## config.mk

```make
export PLATFORM = ihp-sg13g2
export DESIGN_NAME = aes_blk_packer
export DESIGN_NICKNAME = d
export VERILOG_FILES = /design/src/rtl/aes_blk_packer.sv
export SDC_FILE = /design/constraint.sdc
export NUM_CORES = 1
export LEC_CHECK = 0
export BUFFER_PORTS_ARGS = -buffer_cell sg13g2_buf_1
export CORE_ASPECT_RATIO = 2
export CORE_UTILIZATION = 30
export CTS_BUF_LIST = sg13g2_buf_16
export DETAILED_ROUTE_END_ITERATION = 8
export GPL_TIMING_DRIVEN = 0
export HOLD_SLACK_MARGIN = 0.02
export SLEW_MARGIN = 40
export SYNTH_ARGS = -nofsm -noshare
export SYNTH_HDL_FRONTEND = slang
export SYNTH_SLANG_ARGS = --single-unit
```

## constraint.sdc

```tcl
create_clock -name clk -period 1 [get_ports clk]
set_input_delay 0.15 -clock clk [delete_from_list [all_inputs] [get_ports clk]]
set_output_delay 0.15 -clock clk [all_outputs]
set_load 0.1 [all_outputs]
```

## src/rtl/aes_blk_packer.sv

```systemverilog
// aes_blk_packer: packs a 32-bit inbound word stream into 128-bit AES blocks tagged with tlast.
// Ports: clk/resetn (async, active-low); s_axis_tdata/tvalid/tlast/tready inbound words;
//        blk_tdata {tlast, block}/blk_tvalid/blk_tready outbound blocks; pad_err sticky
//        short-packet flag; blk_count blocks delivered since reset (wraps at 16 bits).

// Generic shift-style FIFO: head entry is always mem_q[0], so the output is a plain register.
// Latency: a pushed entry is visible on out_dat/out_vld the cycle after the push.
// Backpressure: push is ignored when full unless a pop happens in the same cycle; count exposed for the caller.
module aes_blk_fifo #(
    parameter int WIDTH = 129,
    parameter int DEPTH = 2,
    parameter int CW    = $clog2(DEPTH + 1)
) (
    input  logic             clk,
    input  logic             resetn,
    input  logic             in_vld,
    input  logic [WIDTH-1:0] in_dat,
    output logic             out_vld,
    output logic [WIDTH-1:0] out_dat,
    input  logic             out_rdy,
    output logic [CW-1:0]    count
);

    logic [WIDTH-1:0] mem_q [DEPTH];
    logic [WIDTH-1:0] mem_d [DEPTH];
    logic [CW-1:0]    count_q;
    logic [CW-1:0]    count_d;
    logic [CW-1:0]    wr_idx;
    logic             vld_q;
    logic             do_pop;
    logic             do_push;

    assign do_pop  = vld_q && out_rdy;
    assign do_push = in_vld && ((count_q < CW'(DEPTH)) || do_pop);
    // With a simultaneous pop the entries shift down first, so the new entry lands one slot lower.
    assign wr_idx  = count_q - CW'(do_pop);
    assign count_d = count_q + CW'(do_push) - CW'(do_pop);

    always_comb begin
        for (int i = 0; i < DEPTH; i++) begin
            mem_d[i] = mem_q[i];
        end
        if (do_pop) begin
            for (int i = 0; i < DEPTH - 1; i++) begin
                mem_d[i] = mem_q[i + 1];
            end
            mem_d[DEPTH-1] = '0;
        end
        for (int i = 0; i < DEPTH; i++) begin
            if (do_push && (wr_idx == CW'(i))) begin
                mem_d[i] = in_dat;
            end
        end
    end

    always_ff @(posedge clk or negedge resetn) begin
        if (!resetn) begin
            count_q <= '0;
            vld_q   <= 1'b0;
            for (int i = 0; i < DEPTH; i++) begin
                mem_q[i] <= '0;
            end
        end else begin
            count_q <= count_d;
            vld_q   <= (count_d != '0);
            for (int i = 0; i < DEPTH; i++) begin
                mem_q[i] <= mem_d[i];
            end
        end
    end

    assign out_vld = vld_q;
    assign out_dat = mem_q[0];
    assign count   = count_q;

endmodule

// Word-to-block packer: four words (or fewer, ended by tlast) form one zero-padded block.
// Latency: blk_tvalid rises the cycle after the completing word is accepted; 1 word/cycle sustained.
// Backpressure: a completing word stalls only while the 2-entry output FIFO is full (registered occupancy).
module aes_blk_packer #(
    parameter int BUS_DATA_WIDTH = 32,
    parameter int BLK_WIDTH      = 128
) (
    input  logic                      clk,
    input  logic                      resetn,
    input  logic [BUS_DATA_WIDTH-1:0] s_axis_tdata,
    input  logic                      s_axis_tvalid,
    input  logic                      s_axis_tlast,
    output logic                      s_axis_tready,
    output logic [BLK_WIDTH:0]        blk_tdata,
    output logic                      blk_tvalid,
    input  logic                      blk_tready,
    output logic                      pad_err,
    output logic [15:0]               blk_count
);

    localparam int NLANE = BLK_WIDTH / BUS_DATA_WIDTH;
    localparam int FDEPTH = 2;
    localparam int FCW    = $clog2(FDEPTH + 1);

    typedef enum logic [1:0] {FILL0, FILL1, FILL2, FILL3} fill_e;

    fill_e                     state_q;
    fill_e                     state_d;
    logic [1:0]                lane_idx;
    logic [BUS_DATA_WIDTH-1:0] lane_q [NLANE];
    logic [BLK_WIDTH-1:0]      blk_asm;
    logic                      run_q;
    logic                      last_lane;
    logic                      completes;
    logic                      word_acc;
    logic                      blk_push;
    logic                      blk_pop;
    logic [FCW-1:0]            fifo_count;
    logic                      pad_err_q;
    logic [15:0]               blk_count_q;

    // State register: current fill lane.
    always_ff @(posedge clk or negedge resetn) begin
        if (!resetn) begin
            state_q <= FILL0;
        end else begin
            state_q <= state_d;
        end
    end

    // Next state: advance one lane per accepted word, return to FILL0 when a block completes.
    always_comb begin
        state_d = state_q;
        if (word_acc) begin
            if (completes) begin
                state_d = FILL0;
            end else begin
                case (state_q)
                    FILL0:   state_d = FILL1;
                    FILL1:   state_d = FILL2;
                    FILL2:   state_d = FILL3;
                    default: state_d = FILL0;
                endcase
            end
        end
    end

    // Outputs of the fill FSM. run_q keeps tready low until the first edge after reset release.
    // Only completing words look at FIFO occupancy, and occupancy is a register, so blk_tready
    // never reaches s_axis_tready combinationally.
    always_comb begin
        lane_idx      = state_q;
        last_lane     = (state_q == FILL3);
        completes     = last_lane || s_axis_tlast;
        s_axis_tready = run_q && (!completes || (fifo_count < FCW'(FDEPTH)));
    end

    assign word_acc = s_axis_tvalid && s_axis_tready;
    assign blk_push = word_acc && completes;
    assign blk_pop  = blk_tvalid && blk_tready;

    // Lanes above the current one are always zero (cleared on every push), which gives the padding.
    always_comb begin
        blk_asm = '0;
        for (int i = 0; i < NLANE; i++) begin
            if (lane_idx == 2'(i)) begin
                blk_asm[i*BUS_DATA_WIDTH +: BUS_DATA_WIDTH] = s_axis_tdata;
            end else begin
                blk_asm[i*BUS_DATA_WIDTH +: BUS_DATA_WIDTH] = lane_q[i];
            end
        end
    end

    always_ff @(posedge clk or negedge resetn) begin
        if (!resetn) begin
            run_q       <= 1'b0;
            pad_err_q   <= 1'b0;
            blk_count_q <= '0;
            for (int i = 0; i < NLANE; i++) begin
                lane_q[i] <= '0;
            end
        end else begin
            run_q <= 1'b1;
            if (word_acc) begin
                if (completes) begin
                    for (int i = 0; i < NLANE; i++) begin
                        lane_q[i] <= '0;
                    end
                    if (!last_lane) begin
                        pad_err_q <= 1'b1;
                    end
                end else begin
                    lane_q[lane_idx] <= s_axis_tdata;
                end
            end
            if (blk_pop) begin
                blk_count_q <= blk_count_q + 16'd1;
            end
        end
    end

    aes_blk_fifo #(
        .WIDTH (BLK_WIDTH + 1),
        .DEPTH (FDEPTH),
        .CW    (FCW)
    ) u_out_fifo (
        .clk     (clk),
        .resetn  (resetn),
        .in_vld  (blk_push),
        .in_dat  ({s_axis_tlast, blk_asm}),
        .out_vld (blk_tvalid),
        .out_dat (blk_tdata),
        .out_rdy (blk_tready),
        .count   (fifo_count)
    );

    assign pad_err   = pad_err_q;
    assign blk_count = blk_count_q;

endmodule

```

**Word level (Yosys, flattened, before mapping)**

Index checks and enable logic that the tools add are counted.

- Add/sub/neg operators: 4
- Magnitude comparators: 3
- Equal/unequal tests: 4
- Multiplexer cells: 13
- Bitwise gates (word level): 2
- Reductions and logical operators: 18

Operator list:

| kind | number |
|---|---|
| $mux 129 | 2 |
| $mux 258 | 1 |
| $mux 32 | 5 |
| $bwmux 128 | 1 |
| $mux 128 | 1 |
| $demux 32 s2 | 1 |
| $add 16x1->16 const B | 1 |
| $logic_and 1x1->1 | 8 |
| $pmux 2 s3 | 1 |
| $reduce_bool 2->1 | 3 |
| $eq 2x1->1 const B | 2 |
| $eq 2x2->1 const B | 2 |
| $logic_not 2->1 | 2 |
| $sub 2x1->2 | 2 |
| $ge 3x3->1 const B | 1 |
| $logic_or 1x1->1 | 3 |
| $lt 3x1->1 const B | 1 |
| $not 2->3 | 1 |
| $reduce_and 3->1 | 1 |
| $add 2x1->2 | 1 |
| $lt 2x2->1 const B | 1 |
| $mux 2 | 1 |
| $logic_not 1->1 | 1 |
| $not 1->1 | 1 |

- Register bits after elaboration: 409
- Input bits: 37
- Output and inout bits: 148
- Word-level logic and storage cells: 56

**Logic depth before layout (Yosys ltp)**

Gate-level depths: netlist of the first run.

- Depth after elaboration: 11
- Gate-level depth with buffers: 9
- Mapped depth without buffers: 4

**Hierarchy**

From an unflattened synthesis of the first run, not the netlist that was laid out.

- Cells, all modules: 1839
- Area, all modules: 34219.5 um^2

Modules (own cells, without submodules):

| module | instances | cells an instance | area each (um^2) | sequential area each (um^2) |
|---|---|---|---|---|
| aes_blk_fifo | 1 | 1115 | 22603.8 | 12786.1 |
| aes_blk_packer | 1 | 724 | 11615.8 | 5682.7 |

**Least setup slack after synthesis of the first run**

Ideal clock, no wire load.

- Kind: register to register
- From: register u_out_fifo.vld_q, in the netlist u_out_fifo.out_vld
- To: register u_out_fifo.mem_q (netlist bit u_out_fifo.out_dat[100])
- Setup time: 118 ps
- Arrival: 1332 ps
- Data required time: 882 ps
- Slack: -450 ps
- Stages on the path, launching flop included: 9
- Buffers on the path: 4
- Period minus slack after synthesis: 1450 ps
- Path through: dfrbpq_1 -> and2_1 -> buf_8 -> xnor2_1 -> nand2_2 -> buf_8 -> buf_16 -> buf_16 -> mux2_1

- Longest elaborated chain between the ends: 5
- Elaborated cells between the ends (all ways): 8
- Those cells by class: add/sub (1); mux (1); reduce/logical (6)

RTL lines:

| what | line | text |
|---|---|---|
| from (decl) | 29 | `logic vld_q;` |
| from (signal assigned) | 65 | `vld_q <= (count_d != '0);` |
| $logic_and 1x1->1 * | 33 | `assign do_pop = vld_q && out_rdy;` |
| $sub 2x1->2 or $logic_or 1x1->1 (tied branches) | 36, 34 |  |
| $logic_not 2->1 or $logic_and 1x1->1 (tied branches) | 50, 34 |  |
| $logic_and 1x1->1 | 50 | `if (do_push && (wr_idx == CW'(i))) begin` |
| $mux 129 or $reduce_bool 2->1 (tied branches) | -- |  |
| to (signal, indexed assignment) | 67 | `mem_q[i] <= mem_d[i];` |
| to (decl) | 24 | `logic [WIDTH-1:0] mem_q [DEPTH];` |

Mark *: on every way between the ends. The rest lies on a longest branch, timed or not.
A chain may end at the register's enable or synchronous reset.

**Final worst setup path of the first run**

- From: register u_out_fifo.vld_q, in the netlist u_out_fifo.out_vld
- To: register u_out_fifo.mem_q[65] in the netlist's numbering

- Longest elaborated chain between the ends: 5
- Elaborated cells between the ends (all ways): 8
- Those cells by class: add/sub (1); eq/ne (1); mux (1); reduce/logical (5)

RTL lines:

| what | line |
|---|---|
| $logic_and 1x1->1 * | 33 |
| $sub 2x1->2 or $logic_or 1x1->1 (tied branches) | 36, 34 |
| $eq 2x1->1 or $logic_and 1x1->1 (tied branches) | 50, 34 |
| $logic_and 1x1->1 | 50 |
| $mux 129 or $reduce_bool 2->1 (tied branches) | -- |

Marked as above.

==> results.toml, run 1 <==
[grt]
use_metal3_pct = 10.9
gr-usage-metal2_pct = 22.9
grt_max_degree = 9
grt_pass1_vias = 15300
antenna_found_initial = 2
gr-max-usage-layer = "Metal2"
grt_usage_pct = 8.21
grt_util_metal4_pct = 0.392
grt_pass1_wl_um = 130000
grt-ovfl-total = 0

[timing]
relSlewSlack_pct = 86.4
period_share_pct = 137
drv_slew = 0
setup_viol = 376
fin_crit_ns = 1.37
rsz0062_at_grt = "yes"
fmax_mhz = 732
fin_skew_ns = 0.00713
hold_viol = 0
setup_ws_ns = -0.366
drv_fanout = 0
worst_slew_pin_slew_ns = 0.340

[pwr]
ir_drop_mv = 55.0
finalPower_mw = 58.0
p_comb_share_pct = 34.2
switchingPower_mw = 15.5
p_leak_nw = 4660
power_frac_seq_pct = 43.3
switching_share_pct = 26.8
intPower_mw = 42.4
power_density_mw_per_mm2 = 1220
clock_power_share_pct = 22.5

[synth]
synth_top_cell_by_area = "dfrbpq_1"
ys_types = 31
yosysTopAreaCellShare_pct = 53.5
synthMostInstantiatedCell = "nand2_1"
synth-seq-cells = 377
synth.area.top_cells = "dfrbpq_1 (54%), mux2_1 (17%), nand2_1 (8.3%)"
syn_area_per_cell_um2 = 19.0
synthCells = 1820
ys.warnings.count = 1
yosysSeqAreaShare_pct = 53.5
syn_area_mm2 = 0.0345
ys.flop_type = "dfrbpq_1"
synthTopCellsByCount = "nand2_1 (393), dfrbpq_1 (377), mux2_1 (323)"
syn_nets = 1857

[setup_path]
worstSetupPathType = "flop to flop"
start_kind = "flop"
worstPathArrival_ns = 1.51
required_ns = 1.15
crit_path_end_kind = "flop"
crit_fanout = 8

[finish]
multiInputGateArea_mm2 = 0.0130
diodes = 0
seq_area_mm2 = 0.0185
design_area_mm2 = 0.0476
layout-drive-gt1-share_pct = 28.7
fillers = 6551
final_nets = 2358
area_delta_synth_final_pct = 38.1

[die]
die_area_mm2 = 0.141
io_pins = 185
nWellTaps = 0
die_h_um = 515
placement_rows = 126
die_w_um = 275
core_area_mm2 = 0.114
start_util_pct = 30.2

[status]
failed_checks = "negative setup slack"
status = "complete, but fails checks"

[placement]
port_buffers = 151
gp_congestion = 0.501
pre_cts_ws_ns = -1.22
dp_hpwl_um = 68300
place_area_mm2 = 0.0374

[drt]
ant_nets = 0
wire_per_inst_um = 39.1
drt_wl_total_um = 90800
dr.pass1.iters = 5
via_per_inst = 6.48
drc_errors = 0
via_count = 15000
drt_iter0_drc = 1113

[clock_network]
cts.sinks = 377
cts_made_buffers = 57
cts_buffer_depth = 3
clk_pin_slew_ns = 0.03
cts-root-buf = "buf_16"
cts_hold_buf = 0
htree_levels = 3
clk_latency_ns = 0.28
cts_tree = "built"

[min_path]
hold_class = "input pin to flop"

[job]
maxCapViolCount = 0
[cells by family after synthesis]
family / share of synthesized area (%)
AO/OA/AOI/OAI: 7.39
XOR/XNOR: 0.799
buffers and inverters: 9.95
flip-flops: 53.5
multiplexers: 17.0
other: 0.0210
AND/OR/NAND/NOR: 11.3
[per-layer routing]
metal	up-vias	wire [µm]
Metal5	-	46
Metal1	7239	-
Metal4	3	4210
Metal3	485	34100
Metal2	7313	52500
[through the flow]
| step | std cells | hold WS [ns] | TNS (ns) | utilization (%) |
|---|---|---|---|---|
| floorplan | 1820 | 0.247 | -47.84 | - |
| global placement | 1971 | 0.271 | -3164.10 | 31.6 |
| detailed placement | 2148 | 0.277 | -371.15 | 32.8 |
| CTS | 2299 | 0.0555 | -119.35 | 39.1 |
| global route | 2321 | 0.0556 | -120.66 | 41.8 |
| finish | 2321 | 0.117 | -99.13 | 41.8 |
[sequential cells by signal, summed over array words and instances, names as in the netlist]
signal and count:
blk_count 16, lane_idx 2, lane_q 96, pad_err 1
run_q 1, u_out_fifo.count 2, u_out_fifo.mem_q 129, u_out_fifo.out_dat 129
u_out_fifo.out_vld 1
[layout make-up]
cell class | instances | area share [%]
buffer | 287 | 9.33
clock buffer | 58 | 5.52
clock inverter | 1 | 0.0114
inverter | 35 | 0.400
multi-input combinational | 1110 | 27.3
sequential | 377 | 38.8
tie | 1 | 0.0152
timing repair buffer | 452 | 18.6
[repair_timing]
action / CTS / global route
endpoints found under the setup margin: 710 / 698
pin swaps: 51 / 71
hold endpoints to repair: 0 / 0
resized for setup: 464 / 485
setup buffers: 95 / 52
[critical path: stages, from the launching register on]
cell and delay, ns:
dfrbpq_2 0.19, and2_1 0.09, buf_8 0.08, buf_8 0.07, nor4_2 0.17, buf_8 0.15
buf_16 0.08, buf_16 0.09, buf_16 0.08, buf_8 0.07, buf_16 0.06, nand2_2 0.04
o21ai_1 0.04
[cell usage in the layout (no fill, tap or decap), types with 15 or more instances in the layout]
master / n
a21o_1: 33
and2_1: 67
buf_1: 274
buf_16: 187
buf_2: 111
buf_4: 95
buf_8: 130
dfrbpq_1: 359
dfrbpq_2: 18
inv_1: 36
mux2_1: 314
nand2_1: 291
nand2_2: 104
o21ai_1: 231
xnor2_1: 15
[worst paths after layout]
kind                                     from                endpoint  slack, ns  depth (start not counted)
setup / recovery           u_out_fifo.out_vld    u_out_fifo.mem_q[65]      -0.37                         12
hold / removal                  s_axis_tvalid             lane_idx[0]       0.12                          3
setup reg to reg           u_out_fifo.out_vld    u_out_fifo.mem_q[65]      -0.37                         12
hold reg to reg                 blk_count[15]           blk_count[15]       0.28                          1
max in group asynchronous              resetn            blk_count[0]      -0.02                          6
min in group asynchronous              resetn  u_out_fifo.out_dat[72]       0.42                          3
[power by group through the flow]
stage | clock, mW | sequential (mW) | combinational (mW)
after floorplan | 0 | 25.4 | 10.3
after global placement | 0 | 25.8 | 13.4
after detailed placement | 0 | 25.2 | 14.3
after CTS | 13.0 | 25.1 | 17.6
after global routing | 13.6 | 25.3 | 20.9
final | 13.0 | 25.1 | 19.8
(Power assumes the default switching activity.)
==> run 2: changes to the inputs <==
--- a/config.mk
+++ b/config.mk
@@ -8,7 +8,7 @@
 export BUFFER_PORTS_ARGS = -buffer_cell sg13g2_buf_1
 export CORE_ASPECT_RATIO = 2
 export CORE_UTILIZATION = 30
-export CTS_BUF_LIST = sg13g2_buf_16
+export CTS_BUF_LIST = sg13g2_buf_8
 export DETAILED_ROUTE_END_ITERATION = 8
 export GPL_TIMING_DRIVEN = 0
 export HOLD_SLACK_MARGIN = 0.02
==> run 2 against run 1 <==
  * The flow still finishes with violations (negative setup slack)
  * Design area increased by 0.42%
  * Clock skew up 0.0066 ns
  * Die area unchanged
  * Register-to-register slack about the same
  * First-iteration DRC count down 6.1%
  * Worst hold slack lost 0.00053 ns
  * Setup slack got worse by 0.014 ns
  * Sequential share of layout area decreased by 0.15 points
  * Global-route usage is 0.092 points higher
  * Critical path depth rose by 2
  * Largest power group unchanged
  * Highest routed layer unchanged
==> results.toml, run 2 (synthesis gave the netlist of run 1 again) <==
[setup_path]
path_common_cell = "buf_1"
crit_path_end_kind = "flop"
worstPathArrival_ns = 1.58
cp_top_family = "buffers and inverters"
cp_slowest_cell = "dfrbpq_2"
worstSetupPathType = "flop to flop"
worst-path-buf-inv = 10
worstPathCellList = "buf_8 > buf_16 > o21ai_1 > buf_1 > buf_2 > buf_1 > buf_1 > buf_1 > buf_1 > buf_1 > buf_1 > nand2b_1 > nand2_2 > o21ai_1"
max_stage_delay_ns = 0.20
start_kind = "flop"
required_ns = 1.20
crit_fanout = 5

[die]
die_area_mm2 = 0.141
die_w_um = 275
start_util_pct = 30.2
core_area_mm2 = 0.114
die_h_um = 515
nWellTaps = 0
placement_rows = 126
io_pins = 185

[drt]
wl_metal3_um = 34400
wl_metal2_um = 53000
drt_iter0_drc = 1045
wire_per_inst_um = 39.4
drt_wl_total_um = 91900
dr.max_layer_used = "Metal5"
via_count = 15100
dr.pass1.iters = 5
metal4_length_um = 4470
ant_nets = 0
via_per_inst = 6.49
drc_errors = 0

[clock_network]
cts_tree = "built"
htree_levels = 3
cts_hold_buf = 0
cts_buffer_depth = 3
cts-root-buf = "buf_8"
clk_pin_slew_ns = 0.04
clk_latency_ns = 0.33
cts.sinks = 377
cts_made_buffers = 57

[timing]
fmax_mhz = 725
rsz0062_at_grt = "yes"
tns_ns = -107.60
fin_crit_ns = 1.38
drv_fanout = 0
drv_slew = 0
relSlewSlack_pct = 86.1
worst_slew_pin_slew_ns = 0.350
period_share_pct = 138
setup_viol = 371
hold_viol = 0
fin_skew_ns = 0.0138
setup_ws_ns = -0.380
whs_ns = 0.117

[placement]
place_area_mm2 = 0.0374
dp_hpwl_um = 68300
pre_cts_ws_ns = -1.22
gp_congestion = 0.501
port_buffers = 151

[grt]
grt_usage_pct = 8.31
grt_pass1_vias = 15400
grt_pass1_wl_um = 131000
antenna_found_initial = 1
grt_max_degree = 9
grt-ovfl-total = 0

[pwr]
p_leak_nw = 4660
ir_drop_mv = 36.9
power_density_mw_per_mm2 = 1140

[finish]
multiInputGateArea_mm2 = 0.0131
final_cell_mix = "dfrbpq_1 (357), mux2_1 (313), nand2_1 (270)"
final_nets = 2367
layout_commonest_cell = "dfrbpq_1"
layout-drive-gt1-share_pct = 31.0
design_area_mm2 = 0.0478
diodes = 0
area_delta_synth_final_pct = 38.7
fillers = 6552
seq_area_mm2 = 0.0185

[min_path]
hold_class = "input pin to flop"

[job]
maxCapViolCount = 0

[status]
failed_checks = "negative setup slack"
status = "complete, but fails checks"
==> run 2: layout make-up <==
cell class / instances / share of cell area, %
Sequential cell: 377 / 38.7
Multi-Input combinational cell: 1110 / 27.4
Timing Repair Buffer: 471 / 21.4
Buffer: 277 / 9.25
Clock buffer: 57 / 2.81
Inverter: 35 / 0.398
Clock inverter: 2 / 0.0493
Tie cell: 1 / 0.0152
==> run 2: repair_timing <==
item | CTS | global route
gates resized for setup | 823 | 296
setup buffers | 114 | 49
gates cloned | 0 | 0
pin swaps | 84 | 71
setup endpoints to repair | 700 | 527
==> run 2: routing by layer <==
layer   global-route usage [%]  vias to the layer above
Metal1                       -                     7245
Metal2                    22.8                     7414
Metal3                    11.1                      451
Metal4                   0.609                        2
Metal5                       0                        -
==> run 2: report_power, final <==
part	internal, mW	switching [mW]
logic	10.9	10.2
clock network	4.23	3.94
registers	24.1	0.978
total	39.2	15.2
==> run 2: path summary, 6_finish.rpt <==
check                                    from                endpoint  slack (ns)  depth (start not counted)
worst max-delay path              lane_idx[1]             lane_idx[0]       -0.38                         14
worst min-delay path            s_axis_tvalid             lane_idx[0]        0.12                          3
worst max register to register    lane_idx[1]             lane_idx[0]       -0.38                         14
worst min register to register  blk_count[15]           blk_count[15]        0.28                          1
max in group asynchronous              resetn              lane_q[59]           0                          5
min in group asynchronous              resetn  u_out_fifo.out_dat[78]        0.41                          3
==> run 2: tightest hold or removal path: stages <==
cell	delay, ns
buf_4	0.07
nand2_2	0.09
o21ai_1	0.09
==> run 2: metrics by stage <==
step | cells | utilization, % | power (mW)
floorplan | 1820 | - | 35.7
global placement | 1971 | 31.6 | 39.2
detailed placement | 2148 | 32.8 | 39.5
CTS | 2312 | 39.8 | 52.7
global route | 2330 | 41.9 | 56.1
finish | 2330 | 41.9 | 54.4
==> run 3: changes to the inputs <==
--- a/config.mk
+++ b/config.mk
@@ -12,6 +12,7 @@
 export DETAILED_ROUTE_END_ITERATION = 8
 export GPL_TIMING_DRIVEN = 0
 export HOLD_SLACK_MARGIN = 0.02
+export RECOVER_POWER = 100
 export SLEW_MARGIN = 40
 export SYNTH_ARGS = -nofsm -noshare
 export SYNTH_HDL_FRONTEND = slang
==> run 3 against run 2 <==
  * Global-route usage unchanged
  * Final cell count unchanged
  * Fmax down 0.61%
  * Count of clock-buffer cells in the layout unchanged
  * The flow still finishes with violations (negative setup slack)
  * Setup slack worse by 0.0084 ns
  * Register-to-register slack about the same
  * Utilization down 0.054 points
  * Largest power group unchanged
  * Sequential share of layout area about the same
  * Critical path depth down 3
==> results.toml, run 3 (synthesis gave the netlist of run 1 again) <==
[clock_network]
clk_pin_slew_ns = 0.04
cts_tree = "built"
clk_latency_ns = 0.32
cts.sinks = 377
cts_made_buffers = 57
cts_hold_buf = 0
cts_buffer_depth = 3
htree_levels = 3
cts-root-buf = "buf_8"

[timing]
whs_ns = 0.121
rsz0062_at_grt = "yes"
relSlewSlack_pct = 86.0
setup_viol = 570
period_share_pct = 139
hold_viol = 0
fin_crit_ns = 1.39
fin_skew_ns = 0.0145
setup_ws_ns = -0.388
fmax_mhz = 720
tns_ns = -130.98
drv_slew = 0
drv_fanout = 0
worst_slew_pin_slew_ns = 0.351

[drt]
ant_nets = 0
via_per_inst = 6.50
dr.pass1.iters = 5
drt_iter0_drc = 978
via_count = 15100
drc_errors = 0
drt_wl_total_um = 91800
wire_per_inst_um = 39.4

[die]
die_area_mm2 = 0.141
die_w_um = 275
io_pins = 185
start_util_pct = 30.2
placement_rows = 126
nWellTaps = 0
die_h_um = 515
core_area_mm2 = 0.114

[finish]
area_delta_synth_final_pct = 38.5
multiInputGateArea_mm2 = 0.0131
final_cell_mix = "dfrbpq_1 (366), mux2_1 (313), nand2_1 (270)"
layout-drive-gt1-share_pct = 30.0
fillers = 6559
diodes = 0
seq_area_mm2 = 0.0185
fin_cells = 2330
layout_commonest_cell = "dfrbpq_1"
final_nets = 2367

[pwr]
p_leak_nw = 4660
clock_power_share_pct = 15.0
intPower_mw = 39.2
ir_drop_mv = 36.8
switching_share_pct = 27.9
finalPower_mw = 54.3
switchingPower_mw = 15.2
p_comb_share_pct = 38.8
power_density_mw_per_mm2 = 1140
power_frac_seq_pct = 46.2

[setup_path]
crit-reg2reg-launch = "u_out_fifo.out_vld"
crit_path_end_kind = "flop"
path_common_cell = "buf_16"
crit_fanout = 8
cp_slowest_cell = "dfrbpq_1"
rr_endpoint = "u_out_fifo.out_dat[87]"
worstSetupPathType = "flop to flop"
rrSetupSlack_ns = -0.39
required_ns = 1.19
r2r.worst_path.cells = 11
start_kind = "flop"
worstPathArrival_ns = 1.58
max_stage_delay_ns = 0.21
worstPathCellList = "and2_1 > buf_8 > xnor2_1 > buf_1 > nand2_2 > buf_8 > buf_16 > buf_16 > buf_16 > buf_16 > mux2_1"

[placement]
place_inst = 2148
port_buffers = 151
gp_congestion = 0.501
dp_hpwl_um = 68300

[status]
status = "complete, but fails checks"
failed_checks = "negative setup slack"

[grt]
antenna_found_initial = 2
grt-ovfl-total = 0
grt_usage_pct = 8.31
grt_pass1_vias = 15400
grt_pass1_wl_um = 131000
grt_max_degree = 9

[job]
maxCapViolCount = 0

[min_path]
whs_endpoint = "lane_idx[0]"
min_from = "s_axis_tvalid"
hold_class = "input pin to flop"
holdPathStages = 3
## run 3: cell count changes in the layout (fill, tap and decap cells not counted)
| cell | before | now |
|---|---|---|
| buf_4 | 87 | 86 |
| buf_2 | 88 | 76 |
| dfrbpq_2 | 20 | 11 |
| buf_8 | 226 | 225 |
| buf_1 | 255 | 269 |
| dfrbpq_1 | 357 | 366 |
## run 3: worst max path at each step
stage                                   start                       to  slack, ns  cells past startpoint
final                      u_out_fifo.out_vld   u_out_fifo.out_dat[87]      -0.39                     11
after global routing              lane_idx[1]              lane_idx[0]      -0.48                     14
after CTS                 u_out_fifo.count[1]     u_out_fifo.mem_q[63]      -0.33                     11
after detailed placement           blk_tready     u_out_fifo.mem_q[63]      -1.22                     11
after global placement                 resetn      u_out_fifo.mem_q[2]      -8.46                      1
after floorplan            u_out_fifo.out_vld  u_out_fifo.out_dat[100]      -0.27                      8
## run 3: timing repair
action                     in CTS  in global routing
pin swaps                      84                 71
setup endpoints to repair     700                527
setup buffers                 114                 49
resized for setup             823                296
## run 3: per-layer routing
| layer | vias up | part of all wire [%] | track usage, % | routed length, µm |
|---|---|---|---|---|
| Metal5 | - | 0.024 | 0 | 22 |
| Metal3 | 484 | 37 | 11.1 | 34400 |
| Metal2 | 7397 | 57 | 22.8 | 52300 |
| Metal4 | 4 | 5.5 | 0.609 | 5030 |
| Metal1 | 7249 | - | - | - |
## run 3: power groups by stage
stage / clock, mW / combinational [mW] / sequential [mW]
4_1_cts: 8.13 / 19.5 / 25.0
6_report: 8.17 / 21.1 / 25.1
2_1_floorplan: 0 / 10.3 / 25.4
3_3_place_gp: 0 / 13.4 / 25.8
5_1_grt: 8.71 / 22.1 / 25.3
3_5_place_dp: 0 / 14.3 / 25.2
## run 3: worst max-delay path, delay by kind of cell (launching register included)
kind                   cells  cell delay (ns)
buffers and inverters      7             0.63
flip-flops                 1             0.21
AND/OR/NAND/NOR            2             0.20
multiplexers               1             0.14
XOR/XNOR                   1             0.09
## run 3: layout make-up
cell class / instances / area share [%]
multi-input combinational: 1110 / 27.4
timing repair buffer: 471 / 21.4
sequential: 377 / 38.7
inverter: 35 / 0.399
clock buffer: 57 / 2.81
buffer: 277 / 9.21
tie: 1 / 0.0152
clock inverter: 2 / 0.0494
## run 3: metrics by stage
step | area (µm²) | utilization (%) | worst slack (ns)
global placement | 36100 | 31.6 | -8.46
floorplan | 35000 | - | -0.272
finish | 47800 | 41.9 | -0.388
CTS | 45400 | 39.8 | -0.328
global route | 47800 | 41.9 | -0.482
detailed placement | 37400 | 32.8 | -1.22
